[src/rtl/fp_add_bist_pkg.sv]
// Shared FP16 constants, BIST state encoding and the FP16 compare helper
// used by the FP16 adder self-test engine.
package fp_add_bist_pkg;

    localparam int FP16_WIDTH = 16;

    localparam logic [FP16_WIDTH-1:0] FP16_POS_ZERO = 16'h0000;
    localparam logic [FP16_WIDTH-1:0] FP16_NEG_ZERO = 16'h8000;
    localparam logic [FP16_WIDTH-1:0] FP16_POS_INF  = 16'h7C00;
    localparam logic [FP16_WIDTH-1:0] FP16_NEG_INF  = 16'hFC00;

    localparam int ROM_DEPTH = 8;

    typedef enum logic [1:0] {
        BIST_IDLE = 2'd0,
        BIST_RUN  = 2'd1,
        BIST_DONE = 2'd2
    } bist_state_t;

    // One ROM entry: operands and the sum a correct adder must return.
    typedef struct packed {
        logic [FP16_WIDTH-1:0] a;
        logic [FP16_WIDTH-1:0] b;
        logic [FP16_WIDTH-1:0] golden;
    } bist_vec_t;

    // True when x is either signed zero.
    function automatic logic fp16_is_zero(input logic [FP16_WIDTH-1:0] x);
        fp16_is_zero = (x == FP16_POS_ZERO) || (x == FP16_NEG_ZERO);
    endfunction

    // Bit-exact compare; optionally treats +0 and -0 as the same value.
    function automatic logic fp16_match(input logic [FP16_WIDTH-1:0] y,
                                        input logic [FP16_WIDTH-1:0] g,
                                        input logic                  zero_eq);
        fp16_match = (y == g) || (zero_eq && fp16_is_zero(y) && fp16_is_zero(g));
    endfunction

endpackage

[src/rtl/fp_add_bist_rom.sv]
// Fixed stimulus ROM for the FP16 adder self-test: index -> {a, b, golden}.
module fp_add_bist_rom
    import fp_add_bist_pkg::*;
(
    input  logic [2:0]                idx,
    output logic [3*FP16_WIDTH-1:0]   word
);

    // Combinational lookup covering ordinary sums, cancellation to zero,
    // infinities and a denormal add.
    always_comb begin
        word = {FP16_POS_ZERO, FP16_POS_ZERO, FP16_POS_ZERO};
        case (idx)
            3'd0: word = {16'h3C00,      16'h4000, 16'h4200};
            3'd1: word = {16'h3E00,      16'h3E00, 16'h4200};
            3'd2: word = {16'h3C00,      16'hBC00, FP16_POS_ZERO};
            3'd3: word = {FP16_POS_ZERO, 16'h4200, 16'h4200};
            3'd4: word = {FP16_POS_INF,  16'h3800, FP16_POS_INF};
            3'd5: word = {FP16_NEG_INF,  16'h3800, FP16_NEG_INF};
            3'd6: word = {16'h0001,      16'h0001, 16'h0002};
            3'd7: word = {16'h4200,      16'h3A00, 16'h4380};
            default: word = {FP16_POS_ZERO, FP16_POS_ZERO, FP16_POS_ZERO};
        endcase
    end

endmodule

[src/rtl/fp_add_bist.sv]
// Stimulus/response self-test engine for the external FP16 adder. Drives
// each ROM vector for SETTLE_CYC cycles, compares the adder's sum with the
// golden value and records pass/fail, a failure count and the first failure.
module fp_add_bist
    import fp_add_bist_pkg::*;
#(
    parameter int NUM_VEC    = 8,
    parameter int SETTLE_CYC = 1,
    parameter int ZERO_EQ    = 1
)
(
    input  logic                  clk,
    input  logic                  rst_n,
    input  logic                  start,
    output logic [FP16_WIDTH-1:0] dut_a,
    output logic [FP16_WIDTH-1:0] dut_b,
    input  logic [FP16_WIDTH-1:0] dut_y,
    output logic                  busy,
    output logic                  done,
    output logic                  pass,
    output logic [3:0]            fail_count,
    output logic [2:0]            first_fail_idx,
    output logic [FP16_WIDTH-1:0] first_fail_y
);

    localparam int               CNT_W      = (SETTLE_CYC > 1) ? $clog2(SETTLE_CYC) : 1;
    localparam logic [CNT_W-1:0] CNT_RELOAD = CNT_W'(SETTLE_CYC - 1);
    localparam logic [2:0]       LAST_IDX   = 3'(NUM_VEC - 1);
    localparam logic             ZERO_EQ_EN = (ZERO_EQ != 0);

    bist_state_t              state;
    logic [2:0]               idx;
    logic [CNT_W-1:0]         cnt;
    logic [FP16_WIDTH-1:0]    golden;
    logic [2:0]               loadIdx;
    logic [3*FP16_WIDTH-1:0]  romWord;
    bist_vec_t                loadVec;
    logic                     vecMatch;

    // Address of the vector to load next: vector 0 on a new run, else the successor.
    always_comb begin
        loadIdx = 3'd0;
        if (state == BIST_RUN) begin
            loadIdx = idx + 3'd1;
        end
    end

    fp_add_bist_rom uRom (
        .idx  (loadIdx),
        .word (romWord)
    );

    assign loadVec  = romWord;
    assign vecMatch = fp16_match(dut_y, golden, ZERO_EQ_EN);

    // Run control: vector sequencing, settle timing and result capture.
    always_ff @(posedge clk or negedge rst_n) begin
        if (!rst_n) begin
            state          <= BIST_IDLE;
            idx            <= 3'd0;
            cnt            <= '0;
            golden         <= '0;
            dut_a          <= '0;
            dut_b          <= '0;
            busy           <= 1'b0;
            done           <= 1'b0;
            pass           <= 1'b0;
            fail_count     <= 4'd0;
            first_fail_idx <= 3'd0;
            first_fail_y   <= '0;
        end else begin
            case (state)
                BIST_IDLE, BIST_DONE: begin
                    if (start) begin
                        state          <= BIST_RUN;
                        idx            <= 3'd0;
                        cnt            <= CNT_RELOAD;
                        dut_a          <= loadVec.a;
                        dut_b          <= loadVec.b;
                        golden         <= loadVec.golden;
                        busy           <= 1'b1;
                        done           <= 1'b0;
                        pass           <= 1'b0;
                        fail_count     <= 4'd0;
                        first_fail_idx <= 3'd0;
                        first_fail_y   <= '0;
                    end
                end
                BIST_RUN: begin
                    if (cnt != '0) begin
                        cnt <= cnt - CNT_W'(1);
                    end else begin
                        if (!vecMatch) begin
                            if (fail_count != 4'd15) begin
                                fail_count <= fail_count + 4'd1;
                            end
                            if (fail_count == 4'd0) begin
                                first_fail_idx <= idx;
                                first_fail_y   <= dut_y;
                            end
                        end
                        if (idx != LAST_IDX) begin
                            idx    <= idx + 3'd1;
                            cnt    <= CNT_RELOAD;
                            dut_a  <= loadVec.a;
                            dut_b  <= loadVec.b;
                            golden <= loadVec.golden;
                        end else begin
                            state <= BIST_DONE;
                            busy  <= 1'b0;
                            done  <= 1'b1;
                            pass  <= (fail_count == 4'd0) && vecMatch;
                        end
                    end
                end
                default: begin
                    state <= BIST_IDLE;
                end
            endcase
        end
    end

endmodule

[config.mk]
export PLATFORM = asap7
export DESIGN_NAME = fp_add_bist
export DESIGN_NICKNAME = d
export VERILOG_FILES = /design/src/rtl/fp_add_bist_pkg.sv /design/src/rtl/fp_add_bist_rom.sv /design/src/rtl/fp_add_bist.sv
export SDC_FILE = /design/constraint.sdc
export NUM_CORES = 1
export LEC_CHECK = 0
export ABC_CLOCK_PERIOD_IN_PS = 250
export BUFFER_PORTS_ARGS = -buffer_cell BUFx4_ASAP7_75t_R
export CORE_AREA = 1.5 1.5 11.9 12.1
export CORNER = BC
export DETAILED_ROUTE_END_ITERATION = 6
export DIE_AREA = 0 0 13.4 13.6
export MAX_ROUTING_LAYER = M5
export PLACE_DENSITY_LB_ADDON = 0.08
export SYNTH_ARGS = -nofsm -noshare
export SYNTH_HDL_FRONTEND = slang
export SYNTH_HIERARCHICAL = 1
export SYNTH_MINIMUM_KEEP_SIZE = 0
export SYNTH_SLANG_ARGS = --single-unit
[constraint.sdc]
# times in ps, capacitances in fF
create_clock -name clk -period 250 [get_ports clk]
set_clock_uncertainty 20 [all_clocks]
set_input_delay 62.5 -clock clk [delete_from_list [all_inputs] [get_ports clk]]
set_output_delay 62.5 -clock clk [all_outputs]
set_load 2 [all_outputs]
# Word-level counts from Yosys, hierarchy flattened
# Memory sizes are Yosys's and may differ from the RTL's.
# Cells that the tools add are included.
dict set report totals {
  reg_bits 80
  romBits 208
  input_bits 19
  output_inout_bits 58
  elab_cells 95
  n_memories 1
}
# name words word_bits read_ports rd_clocked_by_memory_dff write_ports line_no
set memory_table {}
lappend memory_table {{(name not given)} 8 26 1 0 0 fp_add_bist_rom.sv:13} ;# case (idx)
dict set report classes {
  add_sub_neg 3
  eq_ne 14
  muxes 48
  n_reduce_logical 17
}
# cell n
set op_table {}
lappend op_table {{two-way mux 16 bit} 13}
lappend op_table {{case mux 16 bit (2 select lines)} 4}
lappend op_table {{equality test 16 bit, second input constant} 2}
lappend op_table {{logical NOT 16 bit} 2}
lappend op_table {{two-way mux 3 bit} 7}
lappend op_table {{equality test 16 bit} 1}
lappend op_table {{two-way mux 4 bit} 4}
lappend op_table {{case mux 3 bit (2 select lines)} 2}
lappend op_table {{AND reduction 5 bit} 2}
lappend op_table {{two-way mux 1 bit} 9}
lappend op_table {{!= test 2 bit, second input constant} 4}
lappend op_table {{case mux 1 bit (2 select lines)} 4}
lappend op_table {{case mux 4 bit (2 select lines)} 1}
lappend op_table {{AND reduction 4 bit} 2}
lappend op_table {{two-way mux 2 bit} 3}
lappend op_table {{!= test 2 x 1 -> 1 bit, second input constant} 3}
lappend op_table {{adder 4 x 1 -> 4 bit, second input constant} 1}
lappend op_table {{logical NOT 4 bit} 1}
lappend op_table {{!= test 4 bit, second input constant} 1}
lappend op_table {{case mux 2 bit (2 select lines)} 1}
lappend op_table {{adder 3 x 1 -> 3 bit, second input constant} 1}
lappend op_table {{logical OR 1 bit} 3}
lappend op_table {{!= test 3 bit, second input constant} 1}
lappend op_table {{AND reduction 3 bit} 1}
lappend op_table {{8 further kinds} 9}

# Logic depth before layout (Yosys ltp)
# Gate-level depths: netlist of the first run.
dict set report depth {
  depth_word 8
  ltp_mapped 9
  ltp_nobuf 7
}

# Hierarchy
# The synthesis of the first run kept the hierarchy.
# module n_inst cells_per_inst area_per_inst_um2 seq_area_each_um2
set modules_own_cells {}
lappend modules_own_cells {fp_add_bist 1 383 55.973 29.947}
lappend modules_own_cells {fp_add_bist_rom 1 57 4.680 0.000}

# Worst setup path after synthesis of the first run
# No wires, ideal clock.
dict set report synth_timing {
  path_kind {input-to-reg}
  from {input port dut_y[1]}
  to {register first_fail_idx[1]}
  setup_time_ps 15.5
  arrival_ps 213.2
  required_ps 214.5
  path_slack_ps 1.3
  path_stages 7
  path_buffers 1
  cell_sequence {XNOR2x2 -> OR4x1 -> OR5x1 -> OA21x2 -> BUFx3 -> AO221x1 -> OAI21x1}
}
dict set report synth_via {
  elab_chain_len 6
  word_cells_on_any_way 8
}
# element line_no
set synth_rtl {}
lappend synth_rtl {{from (decl)} fp_add_bist.sv:17} ;# input logic [FP16_WIDTH-1:0] dut_y,
lappend synth_rtl {{equality test 16 bit or logical NOT 16 bit (tied branches)} fp_add_bist_pkg.sv:29} ;# fp16_is_zero = (x == FP16_POS_ZERO) || (x == FP16_NEG_ZERO);
lappend synth_rtl {{logical OR 1 bit} fp_add_bist_pkg.sv:29}
lappend synth_rtl {{logical AND 1 bit} fp_add_bist_pkg.sv:36} ;# fp16_match = (y == g) || (zero_eq && fp16_is_zero(y) && fp16_is_zero(g));
lappend synth_rtl {{logical OR 1 bit *} fp_add_bist_pkg.sv:36}
lappend synth_rtl {{!= test 2 bit (no line) *} n/a}
lappend synth_rtl {{AND reduction 5 bit (no line) *} n/a}
lappend synth_rtl {{to (signal assigned)} fp_add_bist.sv:98} ;# first_fail_idx <= idx;
lappend synth_rtl {{to (decl)} fp_add_bist.sv:22} ;# output logic [2:0] first_fail_idx,
# Mark *: on every way between the ends. The rest lies on a longest branch, timed or not.
# A chain may end at the register's enable or synchronous reset.

# Final worst setup path of the first run
dict set report layout_timing {
  from {register golden[11]}
  to {register first_fail_idx[0]}
}
dict set report layout_via {
  elab_chain_len 6
  word_cells_on_any_way 8
}
# element line_no
set layout_rtl {}
lappend layout_rtl {{from (decl)} fp_add_bist.sv:34} ;# logic [FP16_WIDTH-1:0] golden;
lappend layout_rtl {{from (signal assigned)} fp_add_bist.sv:80} ;# golden <= loadVec.golden;
lappend layout_rtl {{from (signal assigned)} fp_add_bist.sv:107} ;# golden <= loadVec.golden;
lappend layout_rtl {{equality test 16 bit or logical NOT 16 bit (tied branches)} fp_add_bist_pkg.sv:29}
lappend layout_rtl {{logical OR 1 bit} fp_add_bist_pkg.sv:29}
lappend layout_rtl {{logical AND 1 bit} fp_add_bist_pkg.sv:36}
lappend layout_rtl {{logical OR 1 bit *} fp_add_bist_pkg.sv:36}
lappend layout_rtl {{!= test 2 bit (no line) *} n/a}
lappend layout_rtl {{AND reduction 5 bit (no line) *} n/a}
# Marked as above.

==> results by group, run 1 <==
GRT
  – GRT overflow: 0
  – M4 Track Usage GR: 0.0242
  – Number of global-route vias before repair: 3833
  – GR Util All Layers: 0.103
  – Routing usage on M2: 0.173
  – M3 GRT Util: 0.158
  – First-pass GRT wire length: about 1900 µm
  – Largest net degree at the start of global routing: 80
  – Gr busiest metal: M2

Setup path
  – CP Data Arrival Time: 259 ps
  – Reg2reg setup slack: ~3.9 ps
  – Worst Reg-to-Reg Cells: 7
  – Slowest CP cell: DFFASRHQNx1
  – RR Startpoint: golden[11]$_DFFE_PN0P_
  – Crit path launch type: flop
  – Worst setup path start: golden[11]$_DFFE_PN0P_
  – Crit path required time: between 200 and 300 ps
  – CP peak stage delay: 54 ps
  – Critical Setup Path Class: reg -> reg
  – CP delay by family, top: simple AND/OR/NAND/NOR gates
  – Critical Path End Type: flop
  – Cell Chain, Critical Path: XNOR2x2 > OR4x1 > OR5x1 > OA21x2 > BUFx6f > AO221x1 > OAI21x1
  – CP Max Fanout: 10
  – CP Depth: 7
  – Crit path buf inv count: 1

Die
  – Width of the chip: 13.4 µm
  – Initial Util: 0.570
  – Cell Rows: 38
  – IO Count: 77
  – Core outline area: approximately 110 µm²
  – Die Y: around 14 µm
  – Die area: about 180 µm²

Place
  – Placer congestion estimate: between 0.5 and 0.6
  – Cells after DPL: 661
  – PortBufs: 76
  – Post-DP HPWL: between 800 and 900 µm

Status
  – Status: finished, final reports clean

STA
  – Hold Violations, Final: 0
  – Max Clk Rate: around 4.1 GHz
  – Max-slew violation count: 0
  – Final cycle utilization of the critical path: 0.985
  – Final setup viols: 0
  – RSZ-0062 raised after global routing: no
  – Slew margin rel.: 0.486
  – Tightest Pin Transition: about 160 ps
  – Fin crit period: 246 ps

Synth
  – Simple-gate area share of the yosys netlist: 0.198
  – Post-synthesis xor/xnor area fraction: 0.0507
  – Flops & latches, synth: 79
  – Mapped Cells: between 400 and 500
  – Post-synthesis adder-cell area fraction: 0
  – Compound-cell area share of the yosys netlist: 0.139
  – Top FF cell, synth: DFFASRHQNx1
  – Count of cell types in the netlist: 35
  – Post-synthesis sequential area ratio: 0.494
  – Combinational family with the most area after synthesis: simple AND/OR/NAND/NOR gates
  – Syn avg cell area: between 0.1 and 0.15 µm²
  – Mapped Area: between 60 and 70 µm²
  – Synth warnings: 33
  – Asr flop ratio synth: 1.00

Detailed routing
  – Detailed-route wire length per cell: about 1.7 µm
  – WL final: 1140 µm
  – Detail Route Antenna Nets: 0
  – Drt first pass iters: 4
  – Detailed-route DRC error count: 0
  – DR vias/cell: 6.07
  – 1st-iter DRT viols: 50
  – Total number of vias: between 4k and 5k

CTS
  – Quantity of gates resized following cts: 0
  – Clk root buf: BUFx2
  – # H-tree levels: 3
  – Post-CTS setup buffer count: 0
  – CTS clk-pin slew, worst paths: 28 ps
  – CTS tree: built
  – CTS Hold Bufs: 0
  – Clk sinks: approximately 80
  – Max clock buf depth: 2
  – CTS buffer count: 9
  – Clock latency at the later pin of the worst-skew pair: approximately 47 ps

Pwr
  – Comb power frac: 0.577
  – NetSw: 0.00115 W
  – Max VDD drop: about 13000 µV
  – Net Sw Frac: 0.390
  – Seq pwr share: 0.313
  – Pwr/cell area: just under 40000 nW/µm²
  – Pleak: approximately 37 nW
  – Clock power frac: 0.109
  – P_int: ~0.0018 W

Finish
  – Area Growth Syn to Fin: 23.7%
  – N_diodes: 0
  – Layout cell share with drive strength beyond 1: 0.288
  – Finished Layout Cells: approximately 680
  – Util after Layout: 0.705
  – Area occupied by multi-input gates: ~24 µm²
  – Most frequent cells in the layout: DFFASRHQNx1, TIEHIx1, BUFx4
  – Filler cell count: about 590
  – Area occupied by registers: around 30 µm²
  – NumNets Final: between 600 and 700

Min path
  – Min-Delay Path Class: in -> async

Run
  – Max cap viols: 0
layer usage:
metal | up-vias | routed length [µm]
M1 | 1574 | -
M2 | 2257 | 425
M3 | 233 | 559
M4 | 43 | 103
M5 | 0 | 54
M6 | 0 | 0
M7 | - | 0
power by group through the flow:
stage / combinational [W] / sequential [W] / clock (W)
floorplan: 0.00137 / 0.000921 / 0
global route: 0.00179 / 0.000938 / 0.000341
CTS: 0.00172 / 0.000926 / 0.000326
finish: 0.00170 / 0.000925 / 0.000323
global placement: 0.00169 / 0.000936 / 0
detailed placement: 0.00171 / 0.000940 / 0
flip-flops by register name (all words and copies together), names as in the netlist:
| signal | flops |
|---|---|
| dut_a | 16 |
| dut_b | 16 |
| done | 1 |
| pass | 1 |
| golden | 16 |
| busy | 1 |
| first_fail_y | 16 |
| first_fail_idx | 3 |
| fail_count | 4 |
| state | 2 |
| idx | 3 |
layout make-up:
| type | count | share of cell area |
|---|---|---|
| Sequential cell | 79 | 0.399 |
| Multi-Input combinational cell | 239 | 0.314 |
| Timing Repair Buffer | 101 | 0.136 |
| Tie cell | 101 | 0.0589 |
| Inverter | 65 | 0.0381 |
| Tap cell | 76 | 0.0295 |
| Clock buffer | 15 | 0.0229 |
| Clock inverter | 1 | 0.000972 |
cell families (layout without fill, tap and decap cells):
| family | Yosys count | after routing |
|---|---|---|
| XOR/XNOR | 19 | 19 |
| buffers and inverters | 120 | 182 |
| other | 2 | 101 |
| AO/OA/AOI/OAI | 90 | 90 |
| flip-flops | 79 | 79 |
| AND/OR/NAND/NOR | 130 | 130 |
path summary, 6_finish.rpt:
kind	end
setup / recovery	first_fail_idx[0]$_DFFE_PN0P_
hold / removal	first_fail_y[3]$_DFFE_PN0P_
setup reg to reg	first_fail_idx[0]$_DFFE_PN0P_
hold reg to reg	busy$_DFFE_PN0P_
max in group asynchronous	dut_a[0]$_DFFE_PN0P_
min in group clk	state[1]$_DFFE_PN0P_
cell usage after synthesis, types with 2 or more instances:
cell type     n  area share
BUFx2        49       0.059
OR4x1         7       0.012
XNOR2x1       2      0.0058
AND3x1       22       0.032
AND4x1        3      0.0050
AND2x2       24       0.035
OR2x2         2      0.0029
XNOR2x2      16       0.042
BUFx6f        2      0.0048
AOI21x1       2      0.0038
NOR2x1       55       0.079
AO21x1       73        0.11
OA21x2        2      0.0034
NAND2x1       4      0.0058
OA211x2       3      0.0058
OR5x1         5      0.0096
AND2x4        2      0.0048
INVx1        64       0.046
BUFx3         4      0.0058
OAI21x1       4      0.0077
AO221x1       3      0.0072
DFFASRHQNx1  79        0.49
worst register-to-register path, stage delays in order, from the launching register on:
cell and delay, ps:
DFFASRHQNx1 54, XNOR2x2 31, OR4x1 24, OR5x1 33, OA21x2 23, BUFx6f 18, AO221x1 24, OAI21x1 6
stage by stage:
step | power [W] | setup slack [ps] | instance area (µm²) | TNS, ps | hold slack (ps)
global placement | 0.00263 | -20.5 | 73.2 | -313 | 19.4
global route | 0.00307 | 0.450 | 75.0 | 0 | 14.3
floorplan | 0.00229 | 1.28 | 65.0 | 0 | 17.3
CTS | 0.00297 | 5.30 | 75.0 | 0 | 15.9
finish | 0.00295 | 3.87 | 75.0 | 0 | 7.79
detailed placement | 0.00265 | -22.4 | 73.2 | -384 | 19.4
(Power assumes the default switching activity.)
==> run 2, diff against run 1 <==
--- a/config.mk
+++ b/config.mk
@@ -7,10 +7,12 @@
 export LEC_CHECK = 0
 export ABC_CLOCK_PERIOD_IN_PS = 250
 export BUFFER_PORTS_ARGS = -buffer_cell BUFx4_ASAP7_75t_R
-export CORE_AREA = 1.5 1.5 11.9 12.1
+export CELL_PAD_IN_SITES_DETAIL_PLACEMENT = 2
+export CELL_PAD_IN_SITES_GLOBAL_PLACEMENT = 2
+export CORE_AREA = 1.5 1.5 14.3 14.5
 export CORNER = BC
 export DETAILED_ROUTE_END_ITERATION = 6
-export DIE_AREA = 0 0 13.4 13.6
+export DIE_AREA = 0 0 15.8 16
 export MAX_ROUTING_LAYER = M5
 export PLACE_DENSITY_LB_ADDON = 0.08
 export SYNTH_ARGS = -nofsm -noshare
==> results by group, run 2 (same netlist as run 1, synthesis figures left out) <==
Die
  – Initial Util: 0.375 (-0.195)
  – Die area: 253 µm² (+39%)
  – Width of the chip: 15.8 µm (+18%)
  – Core outline area: 162 µm² (+52%)
  – IO Count: 77 (unchanged)
  – Die Y: 16 µm (+18%)
  – Cell Rows: 47 (+24%)

STA
  – Tightest Pin Transition: 100 ps (-64.2 ps)
  – Worst hold slack: 2.01 ps (-5.78 ps)
  – Max-slew violation count: 0 (unchanged)
  – Final cycle utilization of the critical path: 0.979 (-0.00555)
  – Setup TNS: 0 ps (unchanged)
  – Final setup viols: 0 (unchanged)
  – RSZ-0062 raised after global routing: no
  – Max Clk Rate: 4.09 GHz (+0.57%)
  – Fin crit period: 245 ps (-1.39 ps)
  – Worst setup margin: 5.25 ps (+1.39 ps)
  – Hold Violations, Final: 0 (unchanged)
  – Slew margin rel.: 0.687 (+0.201)

Setup path
  – Critical Path Sink: first_fail_idx[0]$_DFFE_PN0P_
  – Critical Path End Type: flop
  – Crit path required time: 264 ps (about the same)
  – Cell Chain, Critical Path: XNOR2x2 > OR4x1 > OR5x1 > OA21x2 > BUFx3 > AO221x1 > OAI21x1
  – CP Data Arrival Time: 259 ps (about the same)
  – Reg2reg end: first_fail_idx[0]$_DFFE_PN0P_
  – Worst Reg-to-Reg Cells: 7 (unchanged)
  – RR Startpoint: golden[13]$_DFFE_PN0P_
  – CP peak stage delay: 53 ps (about the same)
  – Critical Setup Path Class: reg -> reg
  – CP Max Fanout: 6 (-4)
  – CP delay by family, top: simple AND/OR/NAND/NOR gates
  – Slowest CP cell: DFFASRHQNx1
  – Crit path launch type: flop
  – Crit path buf inv count: 1 (unchanged)
  – Worst setup path start: golden[13]$_DFFE_PN0P_
  – CP Depth: 7 (unchanged)
  – Reg2reg setup slack: 5 ps (about the same)

Detailed routing
  – Total number of vias: 4056 (-1.2%)
  – Detailed-route DRC error count: 0 (unchanged)
  – WL final: 1350 µm (+18%)
  – Detailed-route wire length per cell: 1.93 µm (+14%)
  – 1st-iter DRT viols: 132 (+160%)
  – Drt first pass iters: 4 (unchanged)
  – Detail Route Antenna Nets: 0 (unchanged)
  – DR vias/cell: 5.80 (-4.4%)

Place
  – Post-place setup slack: -24.0 ps (-1.60 ps)
  – Area after DPL: 74.0 µm² (+1.0%)
  – PortBufs: 76 (unchanged)
  – Placer congestion estimate: 0.597 (+0.52%)
  – Post-DP HPWL: 1050 µm (+19%)

CTS
  – Clk sinks: 79 (unchanged)
  – Clk root buf: BUFx4
  – CTS tree: built
  – # H-tree levels: 3 (unchanged)
  – CTS clk-pin slew, worst paths: 18 ps (-10 ps)
  – Max clock buf depth: 2 (unchanged)
  – CTS buffer count: 9 (unchanged)
  – Quantity of gates resized following cts: 0 (unchanged)
  – Clock latency at the later pin of the worst-skew pair: 47 ps (about the same)

Status
  – Status: finished, final reports clean

GRT
  – Largest net degree at the start of global routing: 40 (-50%)
  – GR Util All Layers: 0.0871 (-0.0164)
  – Number of global-route vias before repair: 4156 (+8.4%)
  – First-pass GRT wire length: 2170 µm (+17%)
  – GRT overflow: 0 (unchanged)

Pwr
  – Net Sw Frac: 0.392 (+0.00283)
  – Max VDD drop: 7980 µV (-38%)
  – NetSw: 0.00117 W (+1.8%)
  – Seq pwr share: 0.313 (about the same)
  – P_int: 0.00181 W (+0.55%)
  – Clock power frac: 0.109 (about the same)
  – Pwr/cell area: 39300 nW/µm² (about the same)
  – Comb power frac: 0.578 (about the same)
  – Pleak: 36.7 nW (+0.56%)

Finish
  – Layout cell share with drive strength beyond 1: 0.293 (+0.00471)
  – Commonest non-fill, non-tap cell in the layout: BUFx4
  – Area Growth Syn to Fin: 25.0%
  – Most frequent cells in the layout: BUFx4, DFFASRHQNx1, TIEHIx1
  – N_diodes: 0 (unchanged)
  – Util after Layout: 0.469 (-0.236)
  – NumNets Final: 619 (+0.65%)
  – Filler cell count: 1082 (+82%)
  – Final instance area: 75.8 µm² (+1.1%)

Min path
  – Min-Delay Path Class: in -> async

Run
  – Max cap viols: 0 (unchanged)
## run 2: cell types whose count changed in the layout (fill, tap and decap cells not counted)
cell,before,now
BUFx2,10,2
BUFx12,2,1
BUFx6f,5,4
BUFx4,76,85
BUFx8,3,2
INVx3,1,2
BUFx3,20,25
## run 2: per-layer routing
| metal | routed length (µm) | track usage | vias up | part of all wire |
|---|---|---|---|---|
| M1 | - | - | 1580 | - |
| M2 | 544 | 0.147 | 2292 | 0.40 |
| M3 | 673 | 0.134 | 142 | 0.50 |
| M4 | 88 | 0.0249 | 42 | 0.065 |
| M5 | 44 | 0.0200 | 0 | 0.033 |
| M6 | 0 | - | 0 | 0 |
| M7 | 0 | - | - | 0 |
## run 2: power by group through the flow
stage,combinational (W),clock (W),sequential [W]
global placement,0.00171,0,0.000945
finish,0.00172,0.000326,0.000933
detailed placement,0.00173,0,0.000950
floorplan,0.00137,0,0.000921
CTS,0.00174,0.000332,0.000938
global route,0.00181,0.000346,0.000949
## run 2: worst min path at each step
| stage | from | end | slack (ps) | cells after the start |
|---|---|---|---|---|
| CTS | rst_n | first_fail_y[14]$_DFFE_PN0P_ | 3 | 1 |
| detailed placement | pass$_DFFE_PN0P_ | pass$_DFFE_PN0P_ | 19 | 1 |
| floorplan | pass$_DFFE_PN0P_ | pass$_DFFE_PN0P_ | 17 | 1 |
| global placement | busy$_DFFE_PN0P_ | busy$_DFFE_PN0P_ | 19 | 1 |
| finish | rst_n | first_fail_y[14]$_DFFE_PN0P_ | 2 | 1 |
| global route | rst_n | first_fail_y[14]$_DFFE_PN0P_ | 0.4 | 1 |
## run 2: timing repair
item	CTS	global route
endpoints found under the setup margin	0	3
setup buffers	0	1
hold buffers	0	0
## run 2: through the flow
stage                     power [W]  cells
after floorplan             0.00229    539
after global placement      0.00266    682
after detailed placement    0.00268    682
after CTS                   0.00301    698
after global routing        0.00311    699
final                       0.00298    699
## run 2: layout make-up
type | instances | area (µm²) | area share
multi-input cells | 239 | 23.6 | 0.311
flip-flops and latches | 79 | 29.9 | 0.395
clock inverters | 2 | 0.146 | 0.00192
clock buffers | 14 | 1.65 | 0.0217
inverters | 65 | 2.86 | 0.0377
tie cells | 101 | 4.42 | 0.0582
well taps | 94 | 2.74 | 0.0361
repair buffers | 105 | 10.5 | 0.139
==> run 3, diff against run 2 <==
--- a/config.mk
+++ b/config.mk
@@ -15,6 +15,7 @@
 export DIE_AREA = 0 0 15.8 16
 export MAX_ROUTING_LAYER = M5
 export PLACE_DENSITY_LB_ADDON = 0.08
+export RECOVER_POWER = 100
 export SYNTH_ARGS = -nofsm -noshare
 export SYNTH_HDL_FRONTEND = slang
 export SYNTH_HIERARCHICAL = 1
==> results by group, run 3 (same netlist as run 1, synthesis figures left out) <==
STA
  – Max-slew violation count: 0 (unchanged)
  – Final setup viols: 0 (unchanged)
  – Worst setup margin: 4.93 ps (-0.325 ps)
  – Final cycle utilization of the critical path: 0.980 (+0.00130)
  – Max Clk Rate: 4.08 GHz (-0.13%)
  – Tightest Pin Transition: 151 ps (+50.8 ps)
  – Slew margin rel.: 0.528 (-0.159)
  – RSZ-0062 raised after global routing: no
  – Hold Violations, Final: 0 (unchanged)
  – Fin crit period: 245 ps (+0.325 ps)

GRT
  – GRT overflow: 0 (unchanged)
  – Number of global-route vias before repair: 4156 (unchanged)
  – GR Util All Layers: 0.0871 (unchanged)
  – Largest net degree at the start of global routing: 40 (unchanged)
  – First-pass GRT wire length: 2170 µm (unchanged)

Finish
  – Area Growth Syn to Fin: 24.8%
  – Layout cell share with drive strength beyond 1: 0.289 (-0.00331)
  – Final instance area: 75.7 µm² (-0.19%)
  – NumNets Final: 619 (unchanged)
  – Commonest non-fill, non-tap cell in the layout: BUFx4
  – Most frequent cells in the layout: BUFx4, DFFASRHQNx1, TIEHIx1
  – N_diodes: 0 (unchanged)

Place
  – Placer congestion estimate: 0.597 (unchanged)
  – Post-DP HPWL: 1050 µm (unchanged)
  – Area after DPL: 74.0 µm² (unchanged)
  – Post-place setup slack: -24.0 ps (unchanged)
  – PortBufs: 76 (unchanged)

Setup path
  – Critical Setup Path Class: reg -> reg
  – RR Startpoint: golden[13]$_DFFE_PN0P_
  – Worst Reg-to-Reg Cells: 7 (unchanged)
  – Crit path required time: 264 ps (about the same)
  – Worst setup path start: golden[13]$_DFFE_PN0P_
  – Critical Path End Type: flop
  – Crit path launch type: flop
  – CP Data Arrival Time: 259 ps (about the same)
  – CP Max Fanout: 6 (unchanged)
  – Reg2reg setup slack: 5 ps (about the same)

Detailed routing
  – DR vias/cell: 5.79 (-0.22%)
  – Detail Route Antenna Nets: 0 (unchanged)
  – Detailed-route wire length per cell: 1.93 µm (-0.15%)
  – DR WL M4: 89 µm (+1.1%)
  – 1st-iter DRT viols: 127 (-3.8%)
  – M2 WL: 540 µm (-0.74%)
  – WL final: 1350 µm (-0.15%)
  – Drt first pass iters: 4 (unchanged)
  – Total number of vias: 4047 (-0.22%)
  – M3 routed WL: 674 µm (+0.15%)
  – Detailed-route DRC error count: 0 (unchanged)

Die
  – Width of the chip: 15.8 µm (unchanged)
  – Core outline area: 162 µm² (unchanged)
  – Die Y: 16 µm (unchanged)
  – Initial Util: 0.375 (unchanged)
  – IO Count: 77 (unchanged)
  – Die area: 253 µm² (unchanged)
  – Cell Rows: 47 (unchanged)

CTS
  – CTS tree: built
  – CTS buffer count: 9 (unchanged)
  – Clk root buf: BUFx4
  – Quantity of gates resized following cts: 0 (unchanged)
  – # H-tree levels: 3 (unchanged)
  – Max clock buf depth: 2 (unchanged)
  – Clock latency at the later pin of the worst-skew pair: 47 ps (about the same)
  – Clk sinks: 79 (unchanged)
  – CTS clk-pin slew, worst paths: 18 ps (about the same)

Status
  – Status: finished, final reports clean

Min path
  – Min-Delay Path Class: in -> async

Pwr
  – Max VDD drop: 8010 µV (+0.40%)
  – Pleak: 36.5 nW (-0.59%)
  – Pwr/cell area: 39300 nW/µm² (about the same)

Run
  – Max cap viols: 0 (unchanged)
==> run 3: per-stage QoR <==
stage	util	std cells	hold slack, ps	setup TNS [ps]	power, W
global placement	0.457	682	19.5	-353	0.00266
CTS	0.468	698	3.23	0	0.00301
floorplan	-	539	17.3	0	0.00229
detailed placement	0.457	682	19.5	-430	0.00268
global route	0.468	699	14.8	0	0.00311
finish	0.468	699	13.5	0	0.00298
==> run 3: metal layers <==
layer / track usage / part of all wire / vias up
M7: - / 0 / -
M6: - / 0 / 0
M5: 0.0200 / 0.033 / 0
M4: 0.0249 / 0.066 / 42
M3: 0.134 / 0.50 / 142
M2: 0.147 / 0.40 / 2283
M1: - / - / 1580
==> run 3: area by class of cell <==
class / count / area [µm²]
Multi-Input combinational cell: 239 / 23.5
Timing Repair Buffer: 105 / 10.4
Clock inverter: 2 / 0.146
Tie cell: 101 / 4.42
Sequential cell: 79 / 29.9
Fill cell: 1086 / 86.0
Clock buffer: 14 / 1.65
Tap cell: 94 / 2.74
Inverter: 65 / 2.86
==> run 3: timing repair <==
item                       4_1_cts  5_1_grt
hold endpoints to repair         0        0
hold buffers                     0        0
setup buffers                    0        1
setup endpoints to repair        0        3
==> run 3: where the power goes <==
part	leakage, nW	total (W)	switching [W]	internal [W]
sequential	8.86	0.000933	0.000175	0.000757
clock	1.40	0.000326	0.000163	0.000163
combinational	26.2	0.00172	0.000831	0.000889
total	36.5	0.00298	0.00117	0.00181
==> run 3: path summary, 6_finish.rpt <==
path,end
min in group clk,pass$_DFFE_PN0P_
max in group asynchronous,dut_b[13]$_DFFE_PN0P_
worst max register to register,first_fail_idx[0]$_DFFE_PN0P_
worst max-delay path,first_fail_idx[0]$_DFFE_PN0P_
worst min register to register,pass$_DFFE_PN0P_
worst min-delay path,first_fail_y[14]$_DFFE_PN0P_
==> run 3: worst max-delay path: stages, from the launching register on <==
cell	delay, ps
DFFASRHQNx1	53
XNOR2x2	29
OR4x1	26
OR5x1	31
OA21x2	23
BUFx3	18
AO221x1	24
OAI21x1	6
